===== src/rtl/one_to_two_demux_pkg.sv =====
// ----------------------------------------------------------------------------
// one_to_two_demux_pkg
// Purpose : Shared defaults, channel-index constants and the slot state type
//           used by the 1:2 demux and its holding slots.
// Contents: DEF_WIDTH, DEF_CNT_W - default data / counter widths
//           CH0, CH1             - values of in_sel that select each channel
//           slot_state_e         - EMPTY/FULL state of a one-entry slot
// ----------------------------------------------------------------------------
package one_to_two_demux_pkg;

    localparam int unsigned DEF_WIDTH = 8;
    localparam int unsigned DEF_CNT_W = 8;

    localparam logic CH0 = 1'b0;
    localparam logic CH1 = 1'b1;

    typedef enum logic [0:0] {
        SlotEmpty = 1'b0,
        SlotFull  = 1'b1
    } slot_state_e;

endpackage


===== src/rtl/one_to_two_demux_if.sv =====
// ----------------------------------------------------------------------------
// one_to_two_demux_if
// Purpose : Bundles the input handshake, both output channels and the
//           per-channel delivery counters of the 1:2 demux.
// Signals : in_valid/in_ready/in_sel/in_data       - source side
//           outX_valid/outX_ready/outX_data         - sink side, X = 0, 1
//           cnt0/cnt1                               - words delivered per channel
// Modports: slave  - the demux itself
//           master - the environment (source + both sinks)
// ----------------------------------------------------------------------------
interface one_to_two_demux_if
    import one_to_two_demux_pkg::*;
#(
    parameter int unsigned WIDTH = DEF_WIDTH,
    parameter int unsigned CNT_W = DEF_CNT_W
) ();

    logic             in_valid;
    logic             in_ready;
    logic             in_sel;
    logic [WIDTH-1:0] in_data;

    logic             out0_valid;
    logic             out0_ready;
    logic [WIDTH-1:0] out0_data;

    logic             out1_valid;
    logic             out1_ready;
    logic [WIDTH-1:0] out1_data;

    logic [CNT_W-1:0] cnt0;
    logic [CNT_W-1:0] cnt1;

    modport slave (
        input  in_valid, in_sel, in_data, out0_ready, out1_ready,
        output in_ready, out0_valid, out0_data, out1_valid, out1_data, cnt0, cnt1
    );

    modport master (
        output in_valid, in_sel, in_data, out0_ready, out1_ready,
        input  in_ready, out0_valid, out0_data, out1_valid, out1_data, cnt0, cnt1
    );

endinterface


===== src/rtl/one_to_two_demux_slot.sv =====
// ----------------------------------------------------------------------------
// demux_slot
// Purpose : One-entry holding buffer for one demux channel: EMPTY/FULL state,
//           registered data word and a wrapping count of words delivered.
// Ports   : clk, rst      - clock, synchronous active-high reset
//           i_wr          - load i_wr_data this cycle (caller guarantees o_ready)
//           i_wr_data     - word to load
//           i_rd_ready    - sink takes the held word
//           o_ready       - slot can take a word this cycle
//           o_valid       - slot holds a word
//           o_data        - held word
//           o_cnt         - words delivered, wraps at 2^CNT_W
// ----------------------------------------------------------------------------
module demux_slot
    import one_to_two_demux_pkg::*;
#(
    parameter int unsigned WIDTH = DEF_WIDTH,
    parameter int unsigned CNT_W = DEF_CNT_W
) (
    input  logic             clk,
    input  logic             rst,
    input  logic             i_wr,
    input  logic [WIDTH-1:0] i_wr_data,
    input  logic             i_rd_ready,
    output logic             o_ready,
    output logic             o_valid,
    output logic [WIDTH-1:0] o_data,
    output logic [CNT_W-1:0] o_cnt
);

    slot_state_e      r_state;
    logic [WIDTH-1:0] r_data;
    logic [CNT_W-1:0] r_cnt;
    logic             w_drain;

    assign w_drain = (r_state == SlotFull) && i_rd_ready;

    always_ff @(posedge clk) begin
        if (rst) begin
            r_state <= SlotEmpty;
            r_data  <= '0;
            r_cnt   <= '0;
        end else begin
            unique case (r_state)
                SlotEmpty: begin
                    if (i_wr) begin
                        r_state <= SlotFull;
                        r_data  <= i_wr_data;
                    end
                end
                SlotFull: begin
                    // A write in the drain cycle refills without a bubble.
                    if (i_wr) begin
                        r_data <= i_wr_data;
                    end else if (i_rd_ready) begin
                        r_state <= SlotEmpty;
                    end
                end
                default: r_state <= SlotEmpty;
            endcase
            if (w_drain) begin
                r_cnt <= r_cnt + CNT_W'(1);
            end
        end
    end

    // A full slot can still accept when its word leaves in the same cycle.
    assign o_ready = (r_state == SlotEmpty) || i_rd_ready;
    assign o_valid = (r_state == SlotFull);
    assign o_data  = r_data;
    assign o_cnt   = r_cnt;

endmodule


===== src/rtl/one_to_two_demux.sv =====
// ----------------------------------------------------------------------------
// one_to_two_demux
// Purpose : Routes each accepted input word to one of two output channels,
//           each backed by a one-entry slot, so a stalled channel never blocks
//           the other.
// Ports   : clk  - sole clock, rising edge
//           rst  - synchronous active-high reset
//           bus  - one_to_two_demux_if.slave: input handshake, two output
//                  channels and per-channel delivery counters
// ----------------------------------------------------------------------------
module one_to_two_demux
    import one_to_two_demux_pkg::*;
#(
    parameter int unsigned WIDTH = DEF_WIDTH,
    parameter int unsigned CNT_W = DEF_CNT_W
) (
    input logic               clk,
    input logic               rst,
    one_to_two_demux_if.slave bus
);

    logic w_rdy0;
    logic w_rdy1;
    logic w_in_ready;
    logic w_accept;
    logic w_wr0;
    logic w_wr1;

    // Readiness depends only on the addressed slot; the other channel is ignored.
    assign w_in_ready = !rst && ((bus.in_sel == CH1) ? w_rdy1 : w_rdy0);
    assign w_accept   = bus.in_valid && w_in_ready;
    assign w_wr0      = w_accept && (bus.in_sel == CH0);
    assign w_wr1      = w_accept && (bus.in_sel == CH1);

    assign bus.in_ready = w_in_ready;

    demux_slot #(
        .WIDTH (WIDTH),
        .CNT_W (CNT_W)
    ) u_slot0 (
        .clk        (clk),
        .rst        (rst),
        .i_wr       (w_wr0),
        .i_wr_data  (bus.in_data),
        .i_rd_ready (bus.out0_ready),
        .o_ready    (w_rdy0),
        .o_valid    (bus.out0_valid),
        .o_data     (bus.out0_data),
        .o_cnt      (bus.cnt0)
    );

    demux_slot #(
        .WIDTH (WIDTH),
        .CNT_W (CNT_W)
    ) u_slot1 (
        .clk        (clk),
        .rst        (rst),
        .i_wr       (w_wr1),
        .i_wr_data  (bus.in_data),
        .i_rd_ready (bus.out1_ready),
        .o_ready    (w_rdy1),
        .o_valid    (bus.out1_valid),
        .o_data     (bus.out1_data),
        .o_cnt      (bus.cnt1)
    );

endmodule


===== src/flat_wrapper.sv =====
// flat-port wrapper written by rule: the top's interface ports become plain ports
module one_to_two_demux_flat import one_to_two_demux_pkg::*;
#(
    parameter int unsigned WIDTH = DEF_WIDTH,
    parameter int unsigned CNT_W = DEF_CNT_W
)
  (clk, rst, bus_in_valid, bus_in_sel, bus_in_data, bus_out0_ready, bus_out1_ready, bus_in_ready, bus_out0_valid, bus_out0_data, bus_out1_valid, bus_out1_data, bus_cnt0, bus_cnt1);
  one_to_two_demux_if #(.WIDTH(WIDTH), .CNT_W(CNT_W)) bus_i ();
  input logic clk;
  input logic rst;
  input wire logic [$bits(bus_i.in_valid)-1:0] bus_in_valid;
  input wire logic [$bits(bus_i.in_sel)-1:0] bus_in_sel;
  input wire logic [$bits(bus_i.in_data)-1:0] bus_in_data;
  input wire logic [$bits(bus_i.out0_ready)-1:0] bus_out0_ready;
  input wire logic [$bits(bus_i.out1_ready)-1:0] bus_out1_ready;
  output wire logic [$bits(bus_i.in_ready)-1:0] bus_in_ready;
  output wire logic [$bits(bus_i.out0_valid)-1:0] bus_out0_valid;
  output wire logic [$bits(bus_i.out0_data)-1:0] bus_out0_data;
  output wire logic [$bits(bus_i.out1_valid)-1:0] bus_out1_valid;
  output wire logic [$bits(bus_i.out1_data)-1:0] bus_out1_data;
  output wire logic [$bits(bus_i.cnt0)-1:0] bus_cnt0;
  output wire logic [$bits(bus_i.cnt1)-1:0] bus_cnt1;
  assign bus_i.in_valid = bus_in_valid;
  assign bus_i.in_sel = bus_in_sel;
  assign bus_i.in_data = bus_in_data;
  assign bus_i.out0_ready = bus_out0_ready;
  assign bus_i.out1_ready = bus_out1_ready;
  assign bus_in_ready = bus_i.in_ready;
  assign bus_out0_valid = bus_i.out0_valid;
  assign bus_out0_data = bus_i.out0_data;
  assign bus_out1_valid = bus_i.out1_valid;
  assign bus_out1_data = bus_i.out1_data;
  assign bus_cnt0 = bus_i.cnt0;
  assign bus_cnt1 = bus_i.cnt1;
  one_to_two_demux #(.WIDTH(WIDTH), .CNT_W(CNT_W)) u_core (.clk(clk), .rst(rst), .bus(bus_i));
endmodule

===== config.mk =====
export PLATFORM = asap7
export DESIGN_NAME = one_to_two_demux_flat
export DESIGN_NICKNAME = d
export VERILOG_FILES = /design/src/rtl/one_to_two_demux_pkg.sv /design/src/rtl/one_to_two_demux_if.sv /design/src/rtl/one_to_two_demux_slot.sv /design/src/rtl/one_to_two_demux.sv /design/src/flat_wrapper.sv
export SDC_FILE = /design/constraint.sdc
export NUM_CORES = 1
export LEC_CHECK = 0
export ABC_AREA = 1
export BUFFER_PORTS_ARGS = -buffer_cell BUFx4_ASAP7_75t_R
export CAP_MARGIN = 20
export CORE_ASPECT_RATIO = 1.4
export CORE_MARGIN = 1
export CORE_UTILIZATION = 48
export CORNER = TC
export DETAILED_ROUTE_END_ITERATION = 16
export HOLD_SLACK_MARGIN = 6.0
export PLACE_DENSITY_LB_ADDON = 0.2
export SETUP_SLACK_MARGIN = 30.0
export SKIP_CTS_REPAIR_TIMING = 1
export SLEW_MARGIN = 15
export SYNTH_ARGS = -nofsm -noshare
export SYNTH_HDL_FRONTEND = slang
export SYNTH_SLANG_ARGS = --single-unit
export TNS_END_PERCENT = 50

===== constraint.sdc =====
# times in ps, capacitances in fF
create_clock -name clk -period 210 [get_ports clk]
set_input_delay 10.5 -clock clk [delete_from_list [all_inputs] [get_ports clk]]
set_output_delay 10.5 -clock clk [all_outputs]
set_load 10 [all_outputs]

== Word level (Yosys, flattened, before mapping) ==
Index checks and enable logic that the tools add are counted.
Word-level totals
  output and inout port bits: 35
  logic and storage cells: 31
  register bits: 34
Cells by class
  reductions and logical operators: 9
  multiplexer cells: 11
  bitwise operators: 3
  add/subtract/negate cells: 2
Operators by type and width (number)
  adder 8 x 1 -> 8 bit (second input constant): 2
  2-to-1 mux 8 bit: 2
  2-to-1 mux 1 bit: 7
  logical AND 1 bit: 6
  one-hot mux 1 bit (2 select lines): 2
  inverter 1 bit: 3
  logical OR 1 bit: 2
  zero test 1 bit: 1

== Depth between registers and ports, before layout ==
Gate-level depths: netlist of the first run.
  depth in word-level cells: 8
  gate-level depth with buffers: 8
  gate-level depth less buffers: 8

== Hierarchy ==
Synthesis of the first run repeated with hierarchy kept, for this count alone.
Second synthesis, totals
  cells, all modules: 206
  area total of the unflattened synthesis: 26.856 um^2
Modules (own cells, without submodules)
  demux_slot: area each 13.005 um^2, cells each 99, times used 2
  one_to_two_demux: area each 0.846 um^2, cells each 8, times used 1

== Worst setup path before layout of the first run ==
OpenSTA, ideal clock, no wires.
  path type: register to register
  start: register u_core.u_slot1.r_cnt[2] (netlist: u_core.u_slot1.o_cnt[2])
  end: register u_core.u_slot1.r_cnt[7] (netlist: u_core.u_slot1.o_cnt[7])
  slack: -31.9 ps
  buffers on the path: 0
  library setup time: 20.5 ps
  cell stages (with the launch flop): 7
  arrival time: 221.4 ps
  required time: 189.5 ps
  period minus slack after synthesis: 241.9 ps
  cell sequence: DFFHQNx1 -> INVx1 -> NAND3x2 -> NOR2x2 -> NAND3x1 -> OAI21x1 -> NOR2x2
On the way
  word-level cells in the longest chain between the ends: 1
Ends and longest elaborated chain
  start: declaration: line one_to_two_demux_slot.sv:33  | logic [CNT_W-1:0] r_cnt;
  start signal: assignment: line one_to_two_demux_slot.sv:62  | r_cnt <= r_cnt + CNT_W'(1);
  adder 8 x 1 -> 8 bit: line one_to_two_demux_slot.sv:62
No other way between the ends.
A chain may end at the register's enable or synchronous reset.

== Final worst setup path of the first run ==
  start: register u_core.u_slot1.r_state (netlist: u_core.u_slot1.o_valid)
  end: register u_core.u_slot0.r_data[5] (netlist: u_core.u_slot0.o_data[5])
On the way
  word-level cells in the longest chain between the ends: 6
Ends and longest elaborated chain
  start: declaration: line one_to_two_demux_slot.sv:31  | slot_state_e r_state;
  start signal: assignment: line one_to_two_demux_slot.sv:40  | r_state <= SlotEmpty;
  start signal: assignment: line one_to_two_demux_slot.sv:47  | r_state <= SlotFull;
  start signal: assignment: line one_to_two_demux_slot.sv:56  | r_state <= SlotEmpty;
  inverter 1 bit
  logical OR 1 bit: line one_to_two_demux_slot.sv:68  | assign o_ready = (r_state == SlotEmpty) || i_rd_ready;
  2-to-1 mux 1 bit: line one_to_two_demux.sv:30  | assign w_in_ready = !rst && ((bus.in_sel == CH1) ? w_rdy1 : w_rdy0);
  logical AND 1 bit: line one_to_two_demux.sv:30
  logical AND 1 bit: line one_to_two_demux.sv:31  | assign w_accept = bus.in_valid && w_in_ready;
  logical AND 1 bit: line one_to_two_demux.sv:32  | assign w_wr0 = w_accept && (bus.in_sel == CH0);
  end signal: assignment: line one_to_two_demux_slot.sv:48  | r_data <= i_wr_data;
  end signal: assignment: line one_to_two_demux_slot.sv:54  | r_data <= i_wr_data;
  end: declaration: line one_to_two_demux_slot.sv:32  | logic [WIDTH-1:0] r_data;
No other way between the ends.

==> results of run 1 <==
-- worst max-delay path, stage by stage (launching register included) --
cell                  delay [ps]
DFFHQNx1_ASAP7_75t_R          67
NOR2x2_ASAP7_75t_R            20
AOI21x1_ASAP7_75t_R           19
NAND3x1_ASAP7_75t_R           24
NOR2x2_ASAP7_75t_R            26
BUFx6f_ASAP7_75t_R            25
OAI21x1_ASAP7_75t_R           10
AOI21x1_ASAP7_75t_R           15
-- metal layers --
metal | track usage | vias up | part of all wire
M2 | 0.111 | 837 | 0.33
M1 | - | 746 | -
M7 | 0 | - | 0
M3 | 0.131 | 81 | 0.50
M6 | 0 | 0 | 0
M5 | 0.0319 | 0 | 0.059
M4 | 0.0432 | 30 | 0.10
-- cell type report --
cell class                 instances  area [µm²]  share of cell area
tap                               60        1.75              0.0506
multi-input combinational         96        10.8               0.313
timing repair buffer              91        9.03               0.261
clock buffer                       8       0.758              0.0219
sequential                        34        9.91               0.287
inverter                          50        2.30              0.0666
-- registers in the layout, indices dropped and copies added, names as in the netlist --
signal and flops:
u_core.u_slot0.o_valid 1, u_core.u_slot1.o_valid 1, u_core.u_slot1.o_cnt 8, u_core.u_slot1.o_data 8
u_core.u_slot0.o_cnt 8, u_core.u_slot0.o_data 8
-- through the flow --
stage	setup TNS, ps	instance area, µm²	instances	hold WS [ps]
6_report	-74.2	34.6	339	10.0
3_5_place_dp	-96.4	30.6	301	42.2
2_1_floorplan	-65.6	23.4	184	15.1
4_1_cts	-101	31.3	309	-20.7
3_3_place_gp	-67.3	30.6	301	42.0
5_1_grt	-296	34.6	339	8.32
-- worst min path at each step --
stage	start	endpoint	slack, ps	cells after the start
CTS	bus_in_data[2]	u_core.u_slot0.o_data[2]	-21	3
detailed placement	bus_in_data[2]	u_core.u_slot0.o_data[2]	42	3
floorplan	bus_in_data[0]	u_core.u_slot0.o_data[0]	15	2
global placement	bus_in_data[7]	u_core.u_slot0.o_data[7]	42	3
global route	rst	u_core.u_slot1.o_cnt[3]	8	4
finish	rst	u_core.u_slot1.o_cnt[3]	10	4
-- placed cells by master (no fill, tap or decap), drive strengths merged --
cell type / n
BUF: 99
INV: 50
DFFHQN: 34
OA21: 23
NOR2: 23
OAI21: 11
AOI21: 10
NAND2: 9
AND3: 6
NAND3: 5
AND2: 3
AO21: 3
OA211: 2
OR4: 1
-- cell families (layout without fill, tap and decap cells) --
kind of cell | after synthesis | count (layout) | share of synthesized area
and+or+nand+nor | 46 | 47 | 0.223
buffers and inverters | 55 | 149 | 0.123
DFF | 34 | 34 | 0.426
AOI/OAI and AO/OA | 49 | 49 | 0.227
-- where the power goes --
group          leakage, µW  switching (µW)  total [µW]  internal (µW)
clock             0.000853            63.7         121           57.3
sequential         0.00751            1.91         199            197
combinational       0.0281            48.4        84.8           36.3
total               0.0365             114         405            291
==> reports/qor.yml, run 1 <==
clock_pin_slew_worst_setup_and_hold_paths_ps: 32
dp_worst_setup_slack_ps: -14.1
final_min_period_over_clock_period: 1.05
post-route-min-period_ps: 220
finalHoldViolCount: 0
min_delay_path_class: "in -> reg"
final.setup_skew_ps: 3.58
launching_point_of_the_worst_reg2reg_path: "u_core.u_slot1.o_valid"
grt_first_pass_wirelength_um: 645
track_usage: 0.0645
cts-buffers-inserted: 5
die_width_um: 7.88
worst_setup_sp: "u_core.u_slot1.o_valid"
rsz0062_at_grt: "yes"
ys_top_cells_by_count: "INVx1_ASAP7_75t_R, DFFHQNx1_ASAP7_75t_R, OA21x2_ASAP7_75t_R"
die_area_um2: 80.7
cts_root_buffer: "BUFx2_ASAP7_75t_R"
timing_worst_setup_path_type: "reg -> reg"
yosys.area.top_type_share: 0.426
detail_route.iter0.violations: 2
synth_most_common_cell: "INVx1_ASAP7_75t_R"
synthesis.area_um2: 23.3
max-vdd-ir-drop_mv: 5.26
synth.largest_area_cell: "DFFHQNx1_ASAP7_75t_R"
first_global_vias: 1631
maxSlewViolCount: 0
reg2reg_slack_ps: -10
post_synth_main_area_contributors: "DFFHQNx1_ASAP7_75t_R, OA21x2_ASAP7_75t_R, INVx1_ASAP7_75t_R"
antenna_cells: 0
cellPowerDensity_nw_per_um2: 11700
worst-path-max-fanout: 6
slew-limit-headroom: 0.809
synthesis.instances: 184
worstSetupEndpointType: "register"
ctsLongestPathBuffers: 2
synth_nets: 198
ys_seq_elements: 34
cts_tree: "done"
power.static_leakage_uw: 0.0365
layout.filler_cells: 240
final_net_count: 292
violations: "negative setup slack"
finalWorstSetupSlack_ps: -10.5
dp_hpwl_um: 310
wl_m3_um: 215
final_wtd_congestion: 0.526
worst_pin_slew_ps: 61.2
maxCapViolations: 0
m4WireLength_um: 43
num_rows: 30
yosys_warnings: 1
worst_setup_path_endpoint: "u_core.u_slot0.o_data[5]"
detail_route.wl_per_cell_um: 1.26
timing.fmax_mhz: 4540
via_count: 1694
critical_path.reg2reg.endpoint: "u_core.u_slot0.o_data[5]"
io_buffers: 48
tritoncts_num_sinks: 34
synthFlopType: "DFFHQNx1_ASAP7_75t_R"
area_growth_pct: 48.6
layout.core_utilization: 0.732
global_route.overflow_total: 0
ys_seq_area_frac: 0.426
core_um2: 47.2
run_status: "finished, violations left"
cp-start-kind: "register"
cp.required_ps: 250
grt_max_degree: 18
floorplan.die.height_um: 10.2
vias_per_cell: 5.00
remaining_drc_errors: 0
fraction_of_final_layout_cells_with_drive_strength_greater_than_1: 0.527
power.total_uw: 405
r2r_cells: 7
initial_utilization: 0.493
setup-violations-final: 12
routed_wirelength_um: 426
clk-insertion-delay-late_ps: 51
post_synth_num_cell_types: 21
firstDrtPassIters: 2
critical_path_data_arrival_time_ps: 260
h-tree-depth: 2
num_io_pins: 49
antenna_left: 0
sum_of_routed_wire_segments_on_m2_um: 140
async_flop_share: 0
syn_avg_cell_area_um2: 0.126
No activity file was read; power rests on OpenSTA's default activity.
==> run 2: changes to the inputs <==
==> constraint.sdc (replaced) <==
# times in ps, capacitances in fF
create_clock -name clk -period 210 [get_ports clk]
set_input_delay 10.5 -clock clk [delete_from_list [all_inputs] [get_ports clk]]
set_output_delay 10.5 -clock clk [all_outputs]
set_load 5 [all_outputs]
==> run 2 against run 1 <==
Effect of this change: the run still ends with negative setup slack unresolved; register-to-register slack gained 3 ps; first-iteration DRC count increased to 4.0 times the previous value; clock power about the same; via count grew 0.35%; sequential share of layout area rose by 0.58 points; non-clock buffer count decreased by 5; cell area is 2.0% lower.
==> reports/qor.yml, run 2 (synthesis gave the netlist of run 1 again) <==
via_count: 1700
area_growth_pct: 45.7
routed_wirelength_um: 407
die_width_um: 7.88
maxSlewViolCount: 0
grt_max_degree: 18
sum_of_routed_wire_segments_on_m2_um: 142
grt_first_pass_wirelength_um: 653
power.static_leakage_uw: 0.0349
track_usage: 0.0641
violations: "negative setup slack"
max-vdd-ir-drop_mv: 5.80
whs_endpoint: "u_core.u_slot0.o_data[2]"
clk-insertion-delay-late_ps: 51
clock_pin_slew_worst_setup_and_hold_paths_ps: 32
num_io_pins: 49
maxUsedRoutingLayer: "M5"
final.setup.tns_ps: -48.1
run_status: "finished, violations left"
die_area_um2: 80.7
cts-buffers-inserted: 5
whs_path_depth: 3
timing.fmax_mhz: 4610
worstSetupEndpointType: "register"
final.setup_skew_ps: 5.40
area_of_the_multi_input_gates_um2: 10.8
hold_slack_ps: 6.63
maxCapViolations: 0
hold_start: "bus_in_sel"
critical_path_data_arrival_time_ps: 254
critical_path.reg2reg.endpoint: "u_core.u_slot0.o_data[5]"
dp_hpwl_um: 313
final_min_period_over_clock_period: 1.03
global_route.overflow_total: 0
io_buffers: 48
m4WireLength_um: 31
antenna_cells: 0
antenna_left: 0
min_delay_path_class: "in -> reg"
h-tree-depth: 2
layout_common_cells: "INVx1_ASAP7_75t_R, BUFx4_ASAP7_75t_R, DFFHQNx1_ASAP7_75t_R"
slew-limit-headroom: 0.814
detail_route.wl_per_cell_um: 1.22
cp-start-kind: "register"
worst-path-max-fanout: 5
num_rows: 30
vias_per_cell: 5.09
cp.required_ps: 247
worst_pin_slew_ps: 59.6
layout.area.seq_um2: 9.91
remaining_drc_errors: 0
r2r_cells: 6
wl_m3_um: 213
firstDrtPassIters: 4
commonest_non_fill_non_tap_cell_in_the_layout: "INVx1_ASAP7_75t_R"
setup-violations-final: 14
finalHoldViolCount: 0
core_um2: 47.2
launching_point_of_the_worst_reg2reg_path: "u_core.u_slot1.o_valid"
ctsLongestPathBuffers: 2
reg2reg_slack_ps: -7
power.total_uw: 391
post-route-min-period_ps: 217
detail_route.iter0.violations: 8
initial_utilization: 0.493
final_net_count: 287
final_wtd_congestion: 0.508
floorplan.die.height_um: 10.2
timing_worst_setup_path_type: "reg -> reg"
fraction_of_final_layout_cells_with_drive_strength_greater_than_1: 0.515
first_global_vias: 1632
cts_root_buffer: "BUFx2_ASAP7_75t_R"
tritoncts_num_sinks: 34
cellPowerDensity_nw_per_um2: 11500
finalWorstSetupSlack_ps: -7.01
layout.filler_cells: 253
rsz0062_at_grt: "yes"
cts_tree: "done"
## run 2: cell count changes in the layout (fill, tap and decap cells not counted), moves of 2 or more
cell | before | now
BUFx3_ASAP7_75t_R | 21 | 17
INVx3_ASAP7_75t_R | 3 | 1
BUFx6f_ASAP7_75t_R | 12 | 8
BUFx4_ASAP7_75t_R | 34 | 38
INVx2_ASAP7_75t_R | 2 | 4
## run 2: how the worst max path moves through the flow
stage | cells after the start | end | startpoint | slack [ps]
floorplan | 7 | u_core.u_slot0.o_data[1] | u_core.u_slot1.o_valid | -10
detailed placement | 6 | u_core.u_slot0.o_data[5] | u_core.u_slot1.o_valid | -13
finish | 6 | u_core.u_slot0.o_data[5] | u_core.u_slot1.o_valid | -7
CTS | 6 | u_core.u_slot0.o_data[5] | u_core.u_slot1.o_valid | -17
global placement | 6 | u_core.u_slot0.o_data[5] | u_core.u_slot1.o_valid | -10
global route | 6 | u_core.u_slot0.o_data[5] | u_core.u_slot1.o_valid | -18
## run 2: final cells by class
cell class / count / share of cell area
Multi-Input combinational cell: 96 / 0.318
Sequential cell: 34 / 0.292
Timing Repair Buffer: 86 / 0.249
Inverter: 50 / 0.0671
Tap cell: 60 / 0.0516
Clock buffer: 8 / 0.0224
## run 2: stage by stage
| stage | worst slack, ps | std cells | area, µm² | util |
|---|---|---|---|---|
| 2_1_floorplan | -9.65 | 184 | 23.4 | - |
| 3_3_place_gp | -10.4 | 299 | 30.5 | 0.645 |
| 3_5_place_dp | -13.4 | 299 | 30.5 | 0.645 |
| 4_1_cts | -17.1 | 307 | 31.2 | 0.661 |
| 5_1_grt | -17.6 | 334 | 33.9 | 0.718 |
| 6_report | -7.01 | 334 | 33.9 | 0.718 |
## run 2: worst max-delay path, stage by stage, from the launching register on
cell and delay [ps]:
DFFHQNx1_ASAP7_75t_R 66, NOR2x2_ASAP7_75t_R 18, AOI21x1_ASAP7_75t_R 14, NAND3x1_ASAP7_75t_R 30
NOR2x1_ASAP7_75t_R 32, BUFx3_ASAP7_75t_R 29, AOI21x1_ASAP7_75t_R 12
## run 2: per-layer routing
layer | track usage | vias to the layer above
M1 | - | 736
M2 | 0.116 | 866
M3 | 0.136 | 66
M4 | 0.0309 | 32
M5 | 0.0303 | 0
M6 | 0 | 0
M7 | 0 | -
## run 2: power by group
part | internal, µW | switching, µW
logic | 35.0 | 36.6
registers | 197 | 1.91
clock network | 57.3 | 62.2
==> run 3: changes to the inputs <==
--- a/config.mk
+++ b/config.mk
@@ -5,12 +5,12 @@
 export SDC_FILE = /design/constraint.sdc
 export NUM_CORES = 1
 export LEC_CHECK = 0
-export ABC_AREA = 1
+export ABC_AREA = 0
 export BUFFER_PORTS_ARGS = -buffer_cell BUFx4_ASAP7_75t_R
 export CAP_MARGIN = 20
 export CORE_ASPECT_RATIO = 1.4
 export CORE_MARGIN = 1
-export CORE_UTILIZATION = 48
+export CORE_UTILIZATION = 47
 export CORNER = TC
 export DETAILED_ROUTE_END_ITERATION = 16
 export HOLD_SLACK_MARGIN = 6.0
==> run 3 against run 2 <==
Effect of this change: the flow still finishes with violations (negative setup slack); clock-buffer cell count unchanged; critical path depth down 1; global-route usage up 0.45 points; sequential share of layout area up 0.27 points; final cell count down 2.7%; critical endpoint is now bus_in_ready.
==> reports/qor.yml, run 3 <==
timing.fmax_mhz: 4260
die_area_um2: 78.8
layout.filler_cells: 229
min_delay_path_class: "in -> reg"
tritoncts_num_sinks: 34
cts_tree: "done"
fraction_of_final_layout_cells_with_drive_strength_greater_than_1: 0.573
dpl-instance-area_um2: 29.7
detail_route.wl_per_cell_um: 1.41
routed_wirelength_um: 457
worstSetupEndpointType: "output port"
finalWorstSetupSlack_ps: -24.6
global_route.overflow_total: 0
power.static_leakage_uw: 0.0396
final_design_area_no_fill_um2: 33.6
synth_most_common_cell: "INVx1_ASAP7_75t_R"
via_count: 1779
finalHoldViolCount: 0
grt_first_pass_wirelength_um: 684
area_growth_pct: 52.2
core_um2: 44.8
timing.critical_path.cells: "NOR2x2, BUFx3, NAND2x1, OA211x2, BUFx6f"
cts_root_buffer: "BUFx2_ASAP7_75t_R"
remaining_drc_errors: 0
num_io_pins: 49
final_net_count: 280
critical_path_data_arrival_time_ps: 224
ys_top_cells_by_count: "INVx1_ASAP7_75t_R, DFFHQNx1_ASAP7_75t_R, NAND2x1_ASAP7_75t_R"
launching_point_of_the_worst_reg2reg_path: "u_core.u_slot1.o_valid"
synthFlopType: "DFFHQNx1_ASAP7_75t_R"
track_usage: 0.0687
maxCapViolations: 0
io_buffers: 48
synthesis.instances: 174
layout_common_cells: "DFFHQNx1_ASAP7_75t_R, BUFx4_ASAP7_75t_R, INVx1_ASAP7_75t_R"
critical_path.reg2reg.endpoint: "u_core.u_slot1.o_data[3]"
vias_per_cell: 5.47
die_width_um: 7.80
timing_worst_setup_path_type: "reg -> out"
ys_seq_area_frac: 0.449
rsz0062_at_grt: "yes"
grt_max_degree: 17
syn_avg_cell_area_um2: 0.127
synth.largest_area_cell: "DFFHQNx1_ASAP7_75t_R"
detail_route.iter0.violations: 5
ys_seq_elements: 34
cp.buffers_inverters: 2
post-route-min-period_ps: 235
violations: "negative setup slack"
post_synth_main_area_contributors: "DFFHQNx1_ASAP7_75t_R, OA211x2_ASAP7_75t_R, NAND2x1_ASAP7_75t_R"
cp-start-kind: "register"
max-vdd-ir-drop_mv: 6.18
initial_utilization: 0.493
async_flop_share: 0
synthesis.area_um2: 22.1
maxSlewViolCount: 0
firstDrtPassIters: 2
dp_hpwl_um: 340
whs_path_depth: 3
critical_path.top_delay_family: "flip-flops"
yosys_warnings: 1
yosys.area.top_type_share: 0.449
final.setup.tns_ps: -132
final_min_period_over_clock_period: 1.12
cts-buffers-inserted: 5
ctsLongestPathBuffers: 2
worst_pin_slew_ps: 53.9
first_global_vias: 1669
final_wtd_congestion: 0.530
reg2reg_slack_ps: -13
cp.required_ps: 200
antenna_left: 0
power.total_uw: 386
slew-limit-headroom: 0.831
clk-insertion-delay-late_ps: 50
worst-path-max-fanout: 3
floorplan.die.height_um: 10.1
clock_pin_slew_worst_setup_and_hold_paths_ps: 32
critical_path.max_stage_delay_ps: 73
cellPowerDensity_nw_per_um2: 11500
whs_endpoint: "u_core.u_slot1.o_data[7]"
final.setup_skew_ps: 4.50
setup-violations-final: 19
post_synth_num_cell_types: 24
h-tree-depth: 2
num_rows: 29
hold_start: "bus_in_data[7]"
r2r_cells: 6
run_status: "finished, violations left"
synth_nets: 188
antenna_cells: 0
crit_slowest_cell: "DFFHQNx2_ASAP7_75t_R"
commonest_non_fill_non_tap_cell_in_the_layout: "DFFHQNx1_ASAP7_75t_R"
## run 3: cell types whose count changed after synthesis, moves of 9 or more
cell,before,now
NAND2x1_ASAP7_75t_R,7,22
NOR2x1_ASAP7_75t_R,15,2
INVx1_ASAP7_75t_R,48,39
OA211x2_ASAP7_75t_R,2,17
AOI21x1_ASAP7_75t_R,10,1
OA21x2_ASAP7_75t_R,23,1
## run 3: report_power, final
group	switching (µW)	total [µW]	internal (µW)	leakage [µW]
Sequential	4.41	202	198	0.00756
Clock	62.3	120	57.3	0.000853
Combinational	30.8	64.5	33.7	0.0312
## run 3: logic make-up (layout without fill, tap and decap cells)
logic type	count (synthesis)	count (layout)	synth area share
XOR/XNOR	5	5	0.0363
flip-flops	34	34	0.449
AO/OA/AOI/OAI	25	25	0.127
buffers and inverters	46	139	0.119
AND/OR/NAND/NOR	64	64	0.269
## run 3: worst max path at each step
stage,startpoint,end,slack [ps],cells after the start
4_1_cts,u_core.u_slot1.o_valid,bus_in_ready,-43,5
3_5_place_dp,u_core.u_slot0.o_cnt[5],u_core.u_slot0.o_cnt[7],-12,4
2_1_floorplan,u_core.u_slot0.o_cnt[2],u_core.u_slot0.o_cnt[7],-16,4
5_1_grt,u_core.u_slot1.o_valid,bus_in_ready,-33,5
6_report,u_core.u_slot1.o_valid,bus_in_ready,-25,5
3_3_place_gp,u_core.u_slot0.o_cnt[5],u_core.u_slot0.o_cnt[7],-7,4
## run 3: per-stage QoR
step / instances / hold slack (ps) / utilization / setup WS (ps)
2_1_floorplan: 174 / 5.21 / - / -15.9
3_3_place_gp: 292 / 33.3 / 0.662 / -6.80
3_5_place_dp: 292 / 34.2 / 0.662 / -12.2
4_1_cts: 300 / -27.4 / 0.679 / -43.0
5_1_grt: 325 / 7.53 / 0.750 / -33.5
6_report: 325 / 11.7 / 0.750 / -24.6
## run 3: worst register-to-register path, stage by stage (launching register included)
cell and delay [ps]:
DFFHQNx2_ASAP7_75t_R 69, NOR2x2_ASAP7_75t_R 17, BUFx3_ASAP7_75t_R 20, OR4x1_ASAP7_75t_R 39, BUFx6f_ASAP7_75t_R 28, NAND2x2_ASAP7_75t_R 14
OA211x2_ASAP7_75t_R 27
## run 3: layer usage
| metal | vias up | wire length, µm | GRT usage | share of wire |
|---|---|---|---|---|
| M2 | 921 | 156 | 0.121 | 0.34 |
| M4 | 33 | 28 | 0.0367 | 0.061 |
| M1 | 743 | - | - | - |
| M7 | - | 0 | 0 | 0 |
| M5 | 0 | 23 | 0.0338 | 0.050 |
| M6 | 0 | 0 | 0 | 0 |
| M3 | 82 | 249 | 0.144 | 0.54 |
## run 3: layout make-up
type,count,area [µm²],share of cell area
tap,58,1.69,0.0503
multi-input combinational,94,9.80,0.291
clock buffer,8,0.758,0.0225
sequential,34,9.93,0.295
timing repair buffer,92,9.43,0.280
inverter,39,2.03,0.0603
